File: config.mk
export PLATFORM = ihp-sg13g2
export DESIGN_NAME = param_adder_seq_flat
export DESIGN_NICKNAME = d
export VERILOG_FILES = /design/src/rtl/param_adder_pkg.sv /design/src/rtl/param_adder_seq_if.sv /design/src/rtl/param_adder_seq_add_chunk.sv /design/src/rtl/param_adder_seq.sv /design/src/flat_wrapper.sv
export SDC_FILE = /design/constraint.sdc
export NUM_CORES = 1
export LEC_CHECK = 0
export BUFFER_PORTS_ARGS = -buffer_cell sg13g2_buf_2
export CORE_MARGIN = 20
export CORE_UTILIZATION = 55
export DETAILED_ROUTE_END_ITERATION = 6
export GPL_TIMING_DRIVEN = 0
export HOLD_SLACK_MARGIN = 0.05
export PLACE_DENSITY = 0.78
export RECOVER_POWER = 25
export SKIP_CTS_REPAIR_TIMING = 1
export SYNTH_ARGS = -nofsm -noshare
export SYNTH_HDL_FRONTEND = slang
export SYNTH_SLANG_ARGS = --single-unit
File: constraint.sdc
create_clock -name clk -period 1.6 [get_ports clk]
set_input_delay 0.16 -clock clk [delete_from_list [all_inputs] [get_ports clk]]
set_output_delay 0.16 -clock clk [all_outputs]
set_load 0.1 [all_outputs]
File: src/rtl/param_adder_pkg.sv
// Shared types and sizing helpers for the chunked sequential adder.
package param_adder_pkg;

  typedef enum logic [1:0] {
    IDLE = 2'd0,
    RUN  = 2'd1,
    DONE = 2'd2
  } state_t;

  // Number of CHUNK-bit slices in a WIDTH-bit operand.
  function automatic int unsigned nchunk(input int unsigned width, input int unsigned chunk);
    return width / chunk;
  endfunction

  // Counter needs one extra bit so it can step past the last chunk index without wrapping.
  function automatic int unsigned cnt_width(input int unsigned width, input int unsigned chunk);
    return $clog2(width / chunk) + 1;
  endfunction

endpackage

File: src/rtl/param_adder_seq_if.sv
// Operand/result valid-ready bundle for param_adder_seq.
interface param_adder_seq_if #(
  parameter int unsigned WIDTH = 8
);
  logic             in_valid;
  logic             in_ready;
  logic [WIDTH-1:0] a;
  logic [WIDTH-1:0] b;
  logic             out_valid;
  logic             out_ready;
  logic [WIDTH-1:0] sum;
  logic             carry;
  logic             overflow;

  modport slave (
    input  in_valid, a, b, out_ready,
    output in_ready, out_valid, sum, carry, overflow
  );

  modport master (
    output in_valid, a, b, out_ready,
    input  in_ready, out_valid, sum, carry, overflow
  );
endinterface

File: src/rtl/param_adder_seq_add_chunk.sv
// Combinational CHUNK-bit ripple slice with carry in/out.
module add_chunk #(
  parameter int unsigned CHUNK = 4
) (
  input  logic [CHUNK-1:0] x,
  input  logic [CHUNK-1:0] y,
  input  logic             cin,
  output logic [CHUNK-1:0] s,
  output logic             cout
);

  assign {cout, s} = (CHUNK+1)'(x) + (CHUNK+1)'(y) + (CHUNK+1)'(cin);

endmodule

File: src/rtl/param_adder_seq.sv
// Multi-cycle WIDTH-bit adder processing CHUNK bits per clock, with
// carry-out, signed overflow and valid/ready handshakes on both sides.
module param_adder_seq
  import param_adder_pkg::*;
#(
  parameter int unsigned WIDTH = 8,
  parameter int unsigned CHUNK = 4
) (
  input  logic              clk,
  input  logic              rst,
  param_adder_seq_if.slave  bus
);

  localparam int unsigned NCHUNK = nchunk(WIDTH, CHUNK);
  localparam int unsigned CW     = cnt_width(WIDTH, CHUNK);
  localparam int unsigned MSB    = WIDTH - 1;
  localparam logic [WIDTH-1:0] CMASK = WIDTH'({CHUNK{1'b1}});

  if (CHUNK < 1 || CHUNK > WIDTH) begin : g_bad_chunk
    $error("param_adder_seq: CHUNK must satisfy 1 <= CHUNK <= WIDTH");
  end
  if (WIDTH % CHUNK != 0) begin : g_bad_width
    $error("param_adder_seq: WIDTH must be a multiple of CHUNK");
  end

  state_t           state_q, state_d;
  logic [CW-1:0]    cnt_q;
  logic [WIDTH-1:0] op_a_q, op_b_q, sum_q;
  logic             cy_q, carry_q, ovf_q;
  logic             in_ready_q, out_valid_q;

  logic             accept_c, step_c, last_c;
  logic [31:0]      shift_c;
  logic [CHUNK-1:0] x_c, y_c, s_c;
  logic             cout_c;

  // Current slice of each latched operand, selected by the chunk counter.
  assign last_c  = (cnt_q == CW'(NCHUNK - 1));
  assign shift_c = 32'(cnt_q) * CHUNK;
  assign x_c     = CHUNK'(op_a_q >> shift_c);
  assign y_c     = CHUNK'(op_b_q >> shift_c);

  add_chunk #(.CHUNK(CHUNK)) u_add_chunk (
    .x    (x_c),
    .y    (y_c),
    .cin  (cy_q),
    .s    (s_c),
    .cout (cout_c)
  );

  // State register; handshake flags are registered from the next state.
  always_ff @(posedge clk or posedge rst) begin
    if (rst) begin
      state_q     <= IDLE;
      in_ready_q  <= 1'b1;
      out_valid_q <= 1'b0;
    end else begin
      state_q     <= state_d;
      in_ready_q  <= (state_d == IDLE);
      out_valid_q <= (state_d == DONE);
    end
  end

  // Next-state and datapath enables.
  always_comb begin
    state_d  = state_q;
    accept_c = 1'b0;
    step_c   = 1'b0;
    case (state_q)
      IDLE: begin
        if (bus.in_valid) begin
          accept_c = 1'b1;
          state_d  = RUN;
        end
      end
      RUN: begin
        step_c = 1'b1;
        if (last_c) begin
          state_d = DONE;
        end
      end
      DONE: begin
        if (bus.out_ready) begin
          state_d = IDLE;
        end
      end
      default: state_d = IDLE;
    endcase
  end

  // Operand latch, chunk counter, running carry and result registers.
  always_ff @(posedge clk or posedge rst) begin
    if (rst) begin
      op_a_q  <= '0;
      op_b_q  <= '0;
      sum_q   <= '0;
      cnt_q   <= '0;
      cy_q    <= 1'b0;
      carry_q <= 1'b0;
      ovf_q   <= 1'b0;
    end else if (accept_c) begin
      op_a_q <= bus.a;
      op_b_q <= bus.b;
      cnt_q  <= '0;
      cy_q   <= 1'b0;
    end else if (step_c) begin
      sum_q <= (sum_q & ~(CMASK << shift_c)) | (WIDTH'(s_c) << shift_c);
      cy_q  <= cout_c;
      cnt_q <= cnt_q + CW'(1);
      if (last_c) begin
        // The last slice holds the MSB, so s_c's top bit is the new sum MSB.
        carry_q <= cout_c;
        ovf_q   <= (op_a_q[MSB] == op_b_q[MSB]) && (s_c[CHUNK-1] != op_a_q[MSB]);
      end
    end
  end

  assign bus.in_ready  = in_ready_q;
  assign bus.out_valid = out_valid_q;
  assign bus.sum       = sum_q;
  assign bus.carry     = carry_q;
  assign bus.overflow  = ovf_q;

endmodule

File: src/flat_wrapper.sv
// flat-port wrapper written by rule: the top's interface ports become plain ports
module param_adder_seq_flat import param_adder_pkg::*;
#(
  parameter int unsigned WIDTH = 8,
  parameter int unsigned CHUNK = 4
)
  (clk, rst, bus_in_valid, bus_a, bus_b, bus_out_ready, bus_in_ready, bus_out_valid, bus_sum, bus_carry, bus_overflow);
  param_adder_seq_if #(.WIDTH(WIDTH)) bus_i ();
  input  logic clk;
  input  logic rst;
  input wire logic [$bits(bus_i.in_valid)-1:0] bus_in_valid;
  input wire logic [$bits(bus_i.a)-1:0] bus_a;
  input wire logic [$bits(bus_i.b)-1:0] bus_b;
  input wire logic [$bits(bus_i.out_ready)-1:0] bus_out_ready;
  output wire logic [$bits(bus_i.in_ready)-1:0] bus_in_ready;
  output wire logic [$bits(bus_i.out_valid)-1:0] bus_out_valid;
  output wire logic [$bits(bus_i.sum)-1:0] bus_sum;
  output wire logic [$bits(bus_i.carry)-1:0] bus_carry;
  output wire logic [$bits(bus_i.overflow)-1:0] bus_overflow;
  assign bus_i.in_valid = bus_in_valid;
  assign bus_i.a = bus_a;
  assign bus_i.b = bus_b;
  assign bus_i.out_ready = bus_out_ready;
  assign bus_in_ready = bus_i.in_ready;
  assign bus_out_valid = bus_i.out_valid;
  assign bus_sum = bus_i.sum;
  assign bus_carry = bus_i.carry;
  assign bus_overflow = bus_i.overflow;
  param_adder_seq #(.WIDTH(WIDTH), .CHUNK(CHUNK)) u_core (.clk(clk), .rst(rst), .bus(bus_i));
endmodule
Word level (Yosys, flattened, before mapping):

Cells that the tools add are included.

* bits in registers: 33
* output and inout bits: 12

* reduce and logical (&&, ||, !) cells: 6
* mux-type cells: 11
* shifts and indexed selects: 4
* bitwise gates (word level): 4
* add/sub/neg operators: 3
* equal/unequal tests: 6

Operators by type and width (count)
* 8-bit by 4-bit >> shifter with 4-bit output: 2
* 2-bit 2-to-1 mux: 5
* 8-bit AND: 1
* 8-bit inverter: 1
* 8-bit OR: 1
* 4-bit by 4-bit left shift with 8-bit output: 1
* 4-bit by 4-bit left shift with 8-bit output, first input constant: 1
* 2-bit case mux with 3 select lines: 1
* 4-bit by 4-bit adder with 5-bit output: 1
* 5-bit by 1-bit adder with 5-bit output: 1
* 1-bit 2-to-1 mux: 5
* 2-bit by 1-bit equality test with 1-bit output, second input constant: 2
* 2-bit equality test, second input constant: 2
* 2-bit zero test: 2
* 3-bit AND reduction: 1
* 2-bit by 1-bit adder with 2-bit output, second input constant: 1
* 2-bit AND reduction: 1
* 2-bit nonzero test: 1
* 1-bit equality test: 1
* 1-bit logical AND: 1
* 1-bit inequality test: 1
* 1-bit inverter: 1

Longest topological paths before layout:

Gate-level depths: netlist of run 1.

* depth in word-level cells: 5
* gate-level depth with buffers: 7

By module:

From an unflattened synthesis of run 1, not the netlist that was laid out.

* cells, all modules: 138
* area total of the unflattened synthesis: 2857.6 um^2

Modules (own cells, without submodules)
* param_adder_seq: cells an instance 117, sequential area each 1567.6 um^2, area an instance 2614.6 um^2, times used 1
* add_chunk: cells an instance 21, sequential area each 0.0 um^2, area an instance 243.1 um^2, times used 1

Worst setup path after synthesis of run 1:

No wires, ideal clock.

* path kind: register to register
* start: register u_core.bus.out_valid (netlist name)
* end: register u_core.op_b_q[0]
* setup time: 0.122 ns
* cell stages (with the launch flop): 6
* arrival: 1.262 ns
* buffers on the path: 2
* path slack: 0.216 ns
* data required time: 1.478 ns
* cells stage by stage: dfrbpq_1 -> inv_1 -> nand3b_1 -> buf_1 -> buf_1 -> mux2_1

RTL lines
* end signal, assigned: line param_adder_seq.sv:103 `op_b_q <= bus.b;`
* end, declared: line param_adder_seq.sv:28 `logic [WIDTH-1:0] op_a_q, op_b_q, sum_q;`

Worst setup path after layout of run 1:

* start: register u_core.cnt_q[0]
* end: register u_core.sum_q[2], in the netlist u_core.bus.sum[2]

* cells in the longest elaborated chain, start to end: 5
* elaborated cells between the ends (all ways): 9
* those cells by class: 2 x add/sub; 4 x shift; 3 x bitwise

RTL lines
* start, declared: line param_adder_seq.sv:27 `logic [CW-1:0] cnt_q;`
* start signal, assigned: line param_adder_seq.sv:109 `cnt_q <= cnt_q + CW'(1);`
* 8-bit by 4-bit >> shifter with 4-bit output, on equally long branches: line param_adder_seq.sv:40, param_adder_seq.sv:41
* 4-bit by 4-bit adder with 5-bit output: line param_adder_seq_add_chunk.sv:12 `assign {cout, s} = (CHUNK+1)'(x) + (CHUNK+1)'(y) + (CHUNK+1)'(cin);`
* 5-bit by 1-bit adder with 5-bit output: line param_adder_seq_add_chunk.sv:12
* 4-bit by 4-bit left shift with 8-bit output: line param_adder_seq.sv:107 `sum_q <= (sum_q & ~(CMASK << shift_c)) | (WIDTH'(s_c) << shift_c);`
* 8-bit OR *: line param_adder_seq.sv:107
* end signal, assigned: line param_adder_seq.sv:107
* end, declared: line param_adder_seq.sv:28

Every way passes the cells marked *; elsewhere a longest branch is shown, timed or not.
A chain may end at the register's enable or synchronous reset.

==> out/qor.csv, run 1 <==
stage,metric,value,unit
run_status,status,"complete, no violations",
worst_setup_path,crit_chain,buf_8 > buf_1 > buf_1 > buf_1 > or2_1 > buf_1 > buf_1 > or4_1 > nand3_1,
die,die_h,114,µm
synth,synth_cell_types,25,
synth,netlist_instances,160,
clock_tree,cts_tree,built,
timing,setup_viol,0,
worst_setup_path,start_kind,flip-flop,
clock_tree,htreeDepth,3,
timing,finClkSkew,5.08,ps
die,die-area,12900,µm²
die,die_w,114,µm
place,gp_congestion,0.492,
drt,wl_metal2,2710,µm
hold_path,min_path_type,input pin to flip-flop,
synth,yosys.area.top_type,dfrbpq_1,
timing,final_hold_viol_count,0,
worst_setup_path,path_class,flip-flop to flip-flop,
synth,yosysTopAreaCellShare,0.526,
cells_and_area,final.fill_count,233,
die,core_area,5000,µm²
timing,maxSlewViolCount,0,
place,placed_area,3340,µm²
place,dp_hpwl,4100,µm
clock_tree,clk_latency,210,ps
worst_setup_path,worstPathArrival,1560,ps
drt,routed-wl-metal4,204,µm
timing,max_clock_freq,680,MHz
place,port_buffers,31,
grt,overflow,0,
cells_and_area,drive_gt1_frac,0.207,
timing,fin_setup_tns,0,ps
grt,grt_pass1_vias,1334,
drt,drtPass1Iterations,4,
timing,slew_headroom,0.909,
synth,syn_area_per_cell,18.6,µm²
timing,drv_fanout,0,
timing,worst_slew_pin_slew,227,ps
cells_and_area,syn2layout_area_growth,17.1,%
clock_tree,clock_path_buffers,2,
synth,seq_area_frac_synth,0.526,
drt,drt_iter0_drc,158,
cells_and_area,design_area,3490,µm²
drt,drc,0,
worst_setup_path,max_stage_delay,190,ps
cells_and_area,n_antenna_cell,0,
grt,grt_pass1_wl,8140,µm
drt,finalWirelength,5150,µm
timing,rsz0062_at_grt,no,
worst_setup_path,worstSetupEndpointType,flip-flop,
synth,ys_top_cells_by_area,"dfrbpq_1, mux2_1, o21ai_1",
power_and_ir_drop,powerDensity,1140,nW/µm²
cells_and_area,nets,235,
drt,via_per_inst,6.21,
synth,synthesis.nets,180,
flow_run,cap_violations,0,
power_and_ir_drop,p_leak,117,nW
synth,yosysWarnings,1,
drt,postRouteAntennaNets,0,
clock_tree,clk_pin_slew,40,ps
clock_tree,numClockSinks,32,
timing,fin_crit,1470,ps
die,ios,32,
die,rows,18,
synth,syn_area,2980,µm²
power_and_ir_drop,ir_worst_vdd,6.78,mV
drt,wl_metal3,2240,µm
synth,ys_seq_elements,32,
worst_setup_path,critical_path.slowest_cell,dfrbpq_1,
worst_setup_path,cp_max_fo,8,
grt,grt_max_degree,9,
die,taps,0,
drt,num_vias,1323,
die,initial_core_util,0.596,
timing,min_period_over_period,0.919,
drt,post_drt_wl_per_cell,24.2,µm
worst_setup_path,cp.required,1680,ps
clock_tree,cts_root_buf,buf_4,
grt,grt_usage,0.0588,
clock_tree,cts_buffers,9,
worst_setup_path,cpMostUsedCell,buf_1,
grt,antenna_found_initial,0,
-- final cells by class --
type	count	area (µm²)	share of cell area
flip-flops and latches	32	1570	0.450
multi-input cells	113	1300	0.373
repair buffers	44	377	0.108
clock buffers	9	131	0.0375
plain buffers	8	74.4	0.0213
inverters	7	38.1	0.0109
-- synthesized netlist by cell type --
master	n
a21oi_1	9
a221oi_1	1
dfrbpq_1	32
buf_8	1
nor3_1	1
buf_1	7
mux2_1	20
nor2_1	5
a21o_1	2
nor2b_1	2
inv_1	7
or3_1	2
nand3_1	8
nand3b_1	5
xnor2_1	2
or4_1	5
nor2_2	1
or2_1	2
nand2_1	15
nand2b_1	2
a22oi_1	5
nor2b_2	1
o21ai_1	16
and2_1	2
xor2_1	7
-- worst max-delay path, delay by kind of cell, from the launching register on --
kind                   cells  cell delay, ps
buffers and inverters      6             810
AND/OR/NAND/NOR            3             340
flip-flops                 1             190
-- flip-flops by register name, summed over array words and instances, names as in the netlist, 2 cells and up --
signal	count
u_core.bus.sum	8
u_core.cnt_q	2
u_core.op_a_q	8
u_core.op_b_q	8
-- cell families after synthesis --
family          Yosys count  share of synthesized area
simple gates             51                      0.163
compound gates           33                      0.108
flops                    32                      0.526
mux                      20                      0.122
buf+inv                  15                     0.0378
xor+xnor                  9                     0.0439
-- per-stage QoR --
step | hold slack (ps) | worst slack, ps | cells | utilization | power (mW)
after floorplan | 291 | 216 | 160 | - | 3.21
after global placement | 272 | 342 | 191 | 0.653 | 3.49
after detailed placement | 279 | 92.9 | 202 | 0.668 | 3.60
after CTS | 127 | 79.7 | 211 | 0.695 | 3.98
after global routing | 117 | 23.4 | 213 | 0.698 | 4.20
final | 136 | 129 | 213 | 0.698 | 3.97
-- layer usage --
metal   global-route usage  vias up  part of all wire
Metal1                   -      696                 -
Metal5                   0        -           0.00097
Metal3              0.0949       50              0.43
Metal2               0.147      575              0.53
Metal4                   0        2             0.040
-- power breakdown --
part / switching [mW] / total [mW] / internal [mW]
registers: 0.207 / 1.84 / 1.63
clock network: 0.169 / 0.374 / 0.205
logic: 1.07 / 1.76 / 0.690
total: 1.45 / 3.97 / 2.53
-- path summary, 6_finish.rpt --
| path | start | to | slack, ps | cells past startpoint |
|---|---|---|---|---|
| setup / recovery | u_core.cnt_q[0] | u_core.bus.sum[2] | 130 | 9 |
| min in group asynchronous | rst | u_core.state_q[0] | 290 | 3 |
| hold reg to reg | u_core.bus.sum[5] | u_core.bus.sum[5] | 290 | 2 |
| setup reg to reg | u_core.cnt_q[0] | u_core.bus.sum[2] | 130 | 9 |
| hold / removal | bus_b[7] | u_core.op_b_q[7] | 140 | 2 |
| max in group asynchronous | rst | u_core.op_a_q[6] | 1010 | 4 |
-- layout by cell type, fill, tap and decap left out, types with 2 or more instances in the layout --
master	instances
a22oi_1	5
a21oi_1	9
nand2b_1	2
nor2b_1	2
and2_1	2
xnor2_1	2
nand3b_1	5
buf_2	32
nor2_1	5
o21ai_1	16
or4_1	5
or2_1	2
nand3_1	8
buf_1	19
dfrbpq_1	32
xor2_1	7
inv_1	7
or3_1	2
buf_4	9
nand2_1	15
mux2_1	20
a21o_1	2
No activity file was read; power rests on OpenSTA's default activity.
==> run 2: changes to the inputs <==
--- a/config.mk
+++ b/config.mk
@@ -7,11 +7,11 @@
 export LEC_CHECK = 0
 export BUFFER_PORTS_ARGS = -buffer_cell sg13g2_buf_2
 export CORE_MARGIN = 20
-export CORE_UTILIZATION = 55
+export CORE_UTILIZATION = 59
 export DETAILED_ROUTE_END_ITERATION = 6
 export GPL_TIMING_DRIVEN = 0
 export HOLD_SLACK_MARGIN = 0.05
-export PLACE_DENSITY = 0.78
+export PLACE_DENSITY = 0.86
 export RECOVER_POWER = 25
 export SKIP_CTS_REPAIR_TIMING = 1
 export SYNTH_ARGS = -nofsm -noshare
==> constraint.sdc (replaced) <==
create_clock -name clk -period 1.9 [get_ports clk]
set_input_delay 0.19 -clock clk [delete_from_list [all_inputs] [get_ports clk]]
set_output_delay 0.19 -clock clk [all_outputs]
set_load 0.1 [all_outputs]
==> run 2 against run 1 <==
Effect of this change: register-to-register slack better by 240 ps; global-route usage grew 0.94 points; largest cell class unchanged; worst hold slack improved by 28 ps; clock-buffer cell count stayed put; non-clock buffer count is 2 lower; clock skew shrank 1.9 ps; highest routed layer unchanged; fmax down 3.7%.
==> out/qor.csv, run 2 (synthesis gave the netlist of run 1 again) <==
stage,metric,value,unit,change
run_status,status,"complete, no violations",,unchanged
timing,min_period_over_period,0.804,,was 0.919
die,die-area,12300,µm²,was 12900 µm²
grt,grt_pass1_wl,9010,µm,was 8140 µm
timing,setup_viol,0,,unchanged
worst_setup_path,cp_max_fo,8,,unchanged
cells_and_area,final_cell_mix,"dfrbpq_1, buf_2, mux2_1",,"was buf_2, dfrbpq_1, mux2_1"
worst_setup_path,path_depth,9,,unchanged
power_and_ir_drop,p_clk_frac,0.096,,was 0.094
drt,finalWirelength,5500,µm,was 5150 µm
timing,drv_fanout,0,,unchanged
worst_setup_path,cpMostUsedCell,buf_1,,unchanged
timing,fin_setup_tns,0,ps,unchanged
worst_setup_path,start_kind,flip-flop,,unchanged
worst_setup_path,cp_top_family,buffers and inverters,,unchanged
clock_tree,clk_pin_slew,40,ps,about the same
clock_tree,clk_latency,220,ps,was 210 ps
worst_setup_path,worstSetupEndpointType,flip-flop,,unchanged
die,die_h,111,µm,was 114 µm
timing,rsz0062_at_grt,no,,unchanged
place,gp_congestion,0.501,,was 0.492
flow_run,cap_violations,0,,unchanged
worst_setup_path,worstPathArrival,1620,ps,was 1560 ps
timing,max_clock_freq,655,MHz,was 680 MHz
grt,antenna_found_initial,0,,unchanged
worst_setup_path,rrSetupSlack,370,ps,was 130 ps
worst_setup_path,crit_chain,buf_8 > buf_1 > buf_1 > buf_1 > nand3_1 > a21o_1 > o21ai_1 > or4_1 > nand3_1,,was buf_8 > buf_1 > buf_1 > buf_1 > or2_1 > buf_1 > buf_1 > or4_1 > nand3_1
grt,grt_pass1_vias,1403,,was 1334
power_and_ir_drop,p_sw,1.25,mW,was 1.45 mW
hold_path,min_path_type,input pin to flip-flop,,unchanged
die,die_w,111,µm,was 114 µm
drt,post_drt_wl_per_cell,26.1,µm,was 24.2 µm
power_and_ir_drop,switching_share,0.371,,was 0.364
timing,finClkSkew,3.18,ps,was 5.08 ps
die,ios,32,,unchanged
grt,overflow,0,,unchanged
cells_and_area,nets,233,,was 235
timing,fin_crit,1530,ps,was 1470 ps
clock_tree,numClockSinks,32,,unchanged
clock_tree,clock_path_buffers,2,,unchanged
power_and_ir_drop,powerDensity,970,nW/µm²,was 1140 nW/µm²
cells_and_area,syn2layout_area_growth,16.5,%,was 17.1%
worst_setup_path,cp.required,1990,ps,was 1680 ps
worst_setup_path,rr_worst_depth,9,,unchanged
clock_tree,cts_tree,built,,unchanged
clock_tree,htreeDepth,3,,unchanged
drt,via_per_inst,6.21,,about the same
drt,num_vias,1310,,was 1323
worst_setup_path,cp.buffers_inverters,4,,was 6
drt,drc,0,,unchanged
worst_setup_path,critical_path.slowest_cell,dfrbpq_1,,unchanged
timing,worst_slew_pin_slew,344,ps,was 227 ps
timing,slew_headroom,0.863,,was 0.909
cells_and_area,mostFrequentLayoutCell,dfrbpq_1,,
die,taps,0,,unchanged
drt,drt_iter0_drc,144,,was 158
drt,drtPass1Iterations,4,,unchanged
grt,grt_usage,0.0682,,was 0.0588
die,core_area,4800,µm²,was 5000 µm²
worst_setup_path,max_stage_delay,200,ps,was 190 ps
worst_setup_path,startpoint,u_core.cnt_q[0],,unchanged
power_and_ir_drop,sequentialPowerShare,0.460,,was 0.463
worst_setup_path,setup.worst_path.end,u_core.bus.sum[7],,was u_core.bus.sum[2]
worst_setup_path,r2r-end,u_core.bus.sum[7],,was u_core.bus.sum[2]
power_and_ir_drop,ir_worst_vdd,7.85,mV,was 6.78 mV
cells_and_area,drive_gt1_frac,0.204,,was 0.207
place,port_buffers,31,,unchanged
power_and_ir_drop,intPower,2.12,mW,was 2.53 mW
place,dp.cells,202,,unchanged
cells_and_area,fin_cells,211,,was 213
power_and_ir_drop,combPwrFrac,0.444,,was 0.443
die,initial_core_util,0.621,,was 0.596
worst_setup_path,path_class,flip-flop to flip-flop,,unchanged
place,dp_hpwl,4320,µm,was 4100 µm
grt,grt_max_degree,9,,unchanged
power_and_ir_drop,p_leak,103,nW,was 117 nW
timing,final_hold_viol_count,0,,unchanged
clock_tree,cts_root_buf,buf_4,,unchanged
cells_and_area,n_antenna_cell,0,,unchanged
clock_tree,cts_buffers,9,,unchanged
timing,maxSlewViolCount,0,,unchanged
worst_setup_path,rr_startpoint,u_core.cnt_q[0],,unchanged
die,rows,18,,unchanged
drt,postRouteAntennaNets,0,,unchanged
-- run 2: cell types whose count changed in the layout (fill, tap and decap cells not counted), sizes merged --
cell  delta
buf      -2
-- run 2: power by group through the flow --
stage               clock [mW]  sequential (mW)  combinational [mW]
finish                   0.323             1.55                1.49
global route             0.356             1.58                1.61
detailed placement           0             1.56                1.48
floorplan                    0             1.87               0.835
global placement             0             1.54                1.40
CTS                      0.329             1.55                1.49
-- run 2: worst min-delay path by stage --
stage                      start           endpoint  slack [ps]  cells after the start
6_report                bus_a[7]   u_core.op_a_q[7]         160                      2
4_1_cts                 bus_b[4]   u_core.op_b_q[4]         150                      2
5_1_grt                 bus_b[4]   u_core.op_b_q[4]         140                      2
2_1_floorplan   u_core.op_b_q[5]   u_core.op_b_q[5]         320                      1
3_5_place_dp   u_core.bus.sum[5]  u_core.bus.sum[5]         290                      2
3_3_place_gp   u_core.bus.sum[5]  u_core.bus.sum[5]         270                      2
-- run 2: layout make-up --
cell class / count / area (µm²)
multi-input combinational: 113 / 1300
clock buffer: 9 / 131
buffer: 8 / 74.4
sequential: 32 / 1570
timing repair buffer: 42 / 361
fill: 222 / 1330
inverter: 7 / 38.1
-- run 2: per-layer routing --
layer   global-route usage  part of all wire  vias to the layer above  wire [µm]
Metal1                   -                 -                      696          -
Metal2               0.182              0.55                      582       3010
Metal3               0.100              0.42                       30       2310
Metal4             0.00157             0.031                        2        171
Metal5                   0            0.0015                        -          8
-- run 2: through the flow --
| step | power, mW | util | setup WS [ps] | hold slack (ps) | cell area, µm² |
|---|---|---|---|---|---|
| floorplan | 2.70 | - | 516 | 318 | 2980 |
| global placement | 2.94 | 0.679 | 651 | 272 | 3260 |
| detailed placement | 3.04 | 0.696 | 406 | 291 | 3340 |
| CTS | 3.37 | 0.723 | 388 | 153 | 3470 |
| global route | 3.55 | 0.723 | 290 | 139 | 3470 |
| finish | 3.37 | 0.723 | 372 | 164 | 3470 |
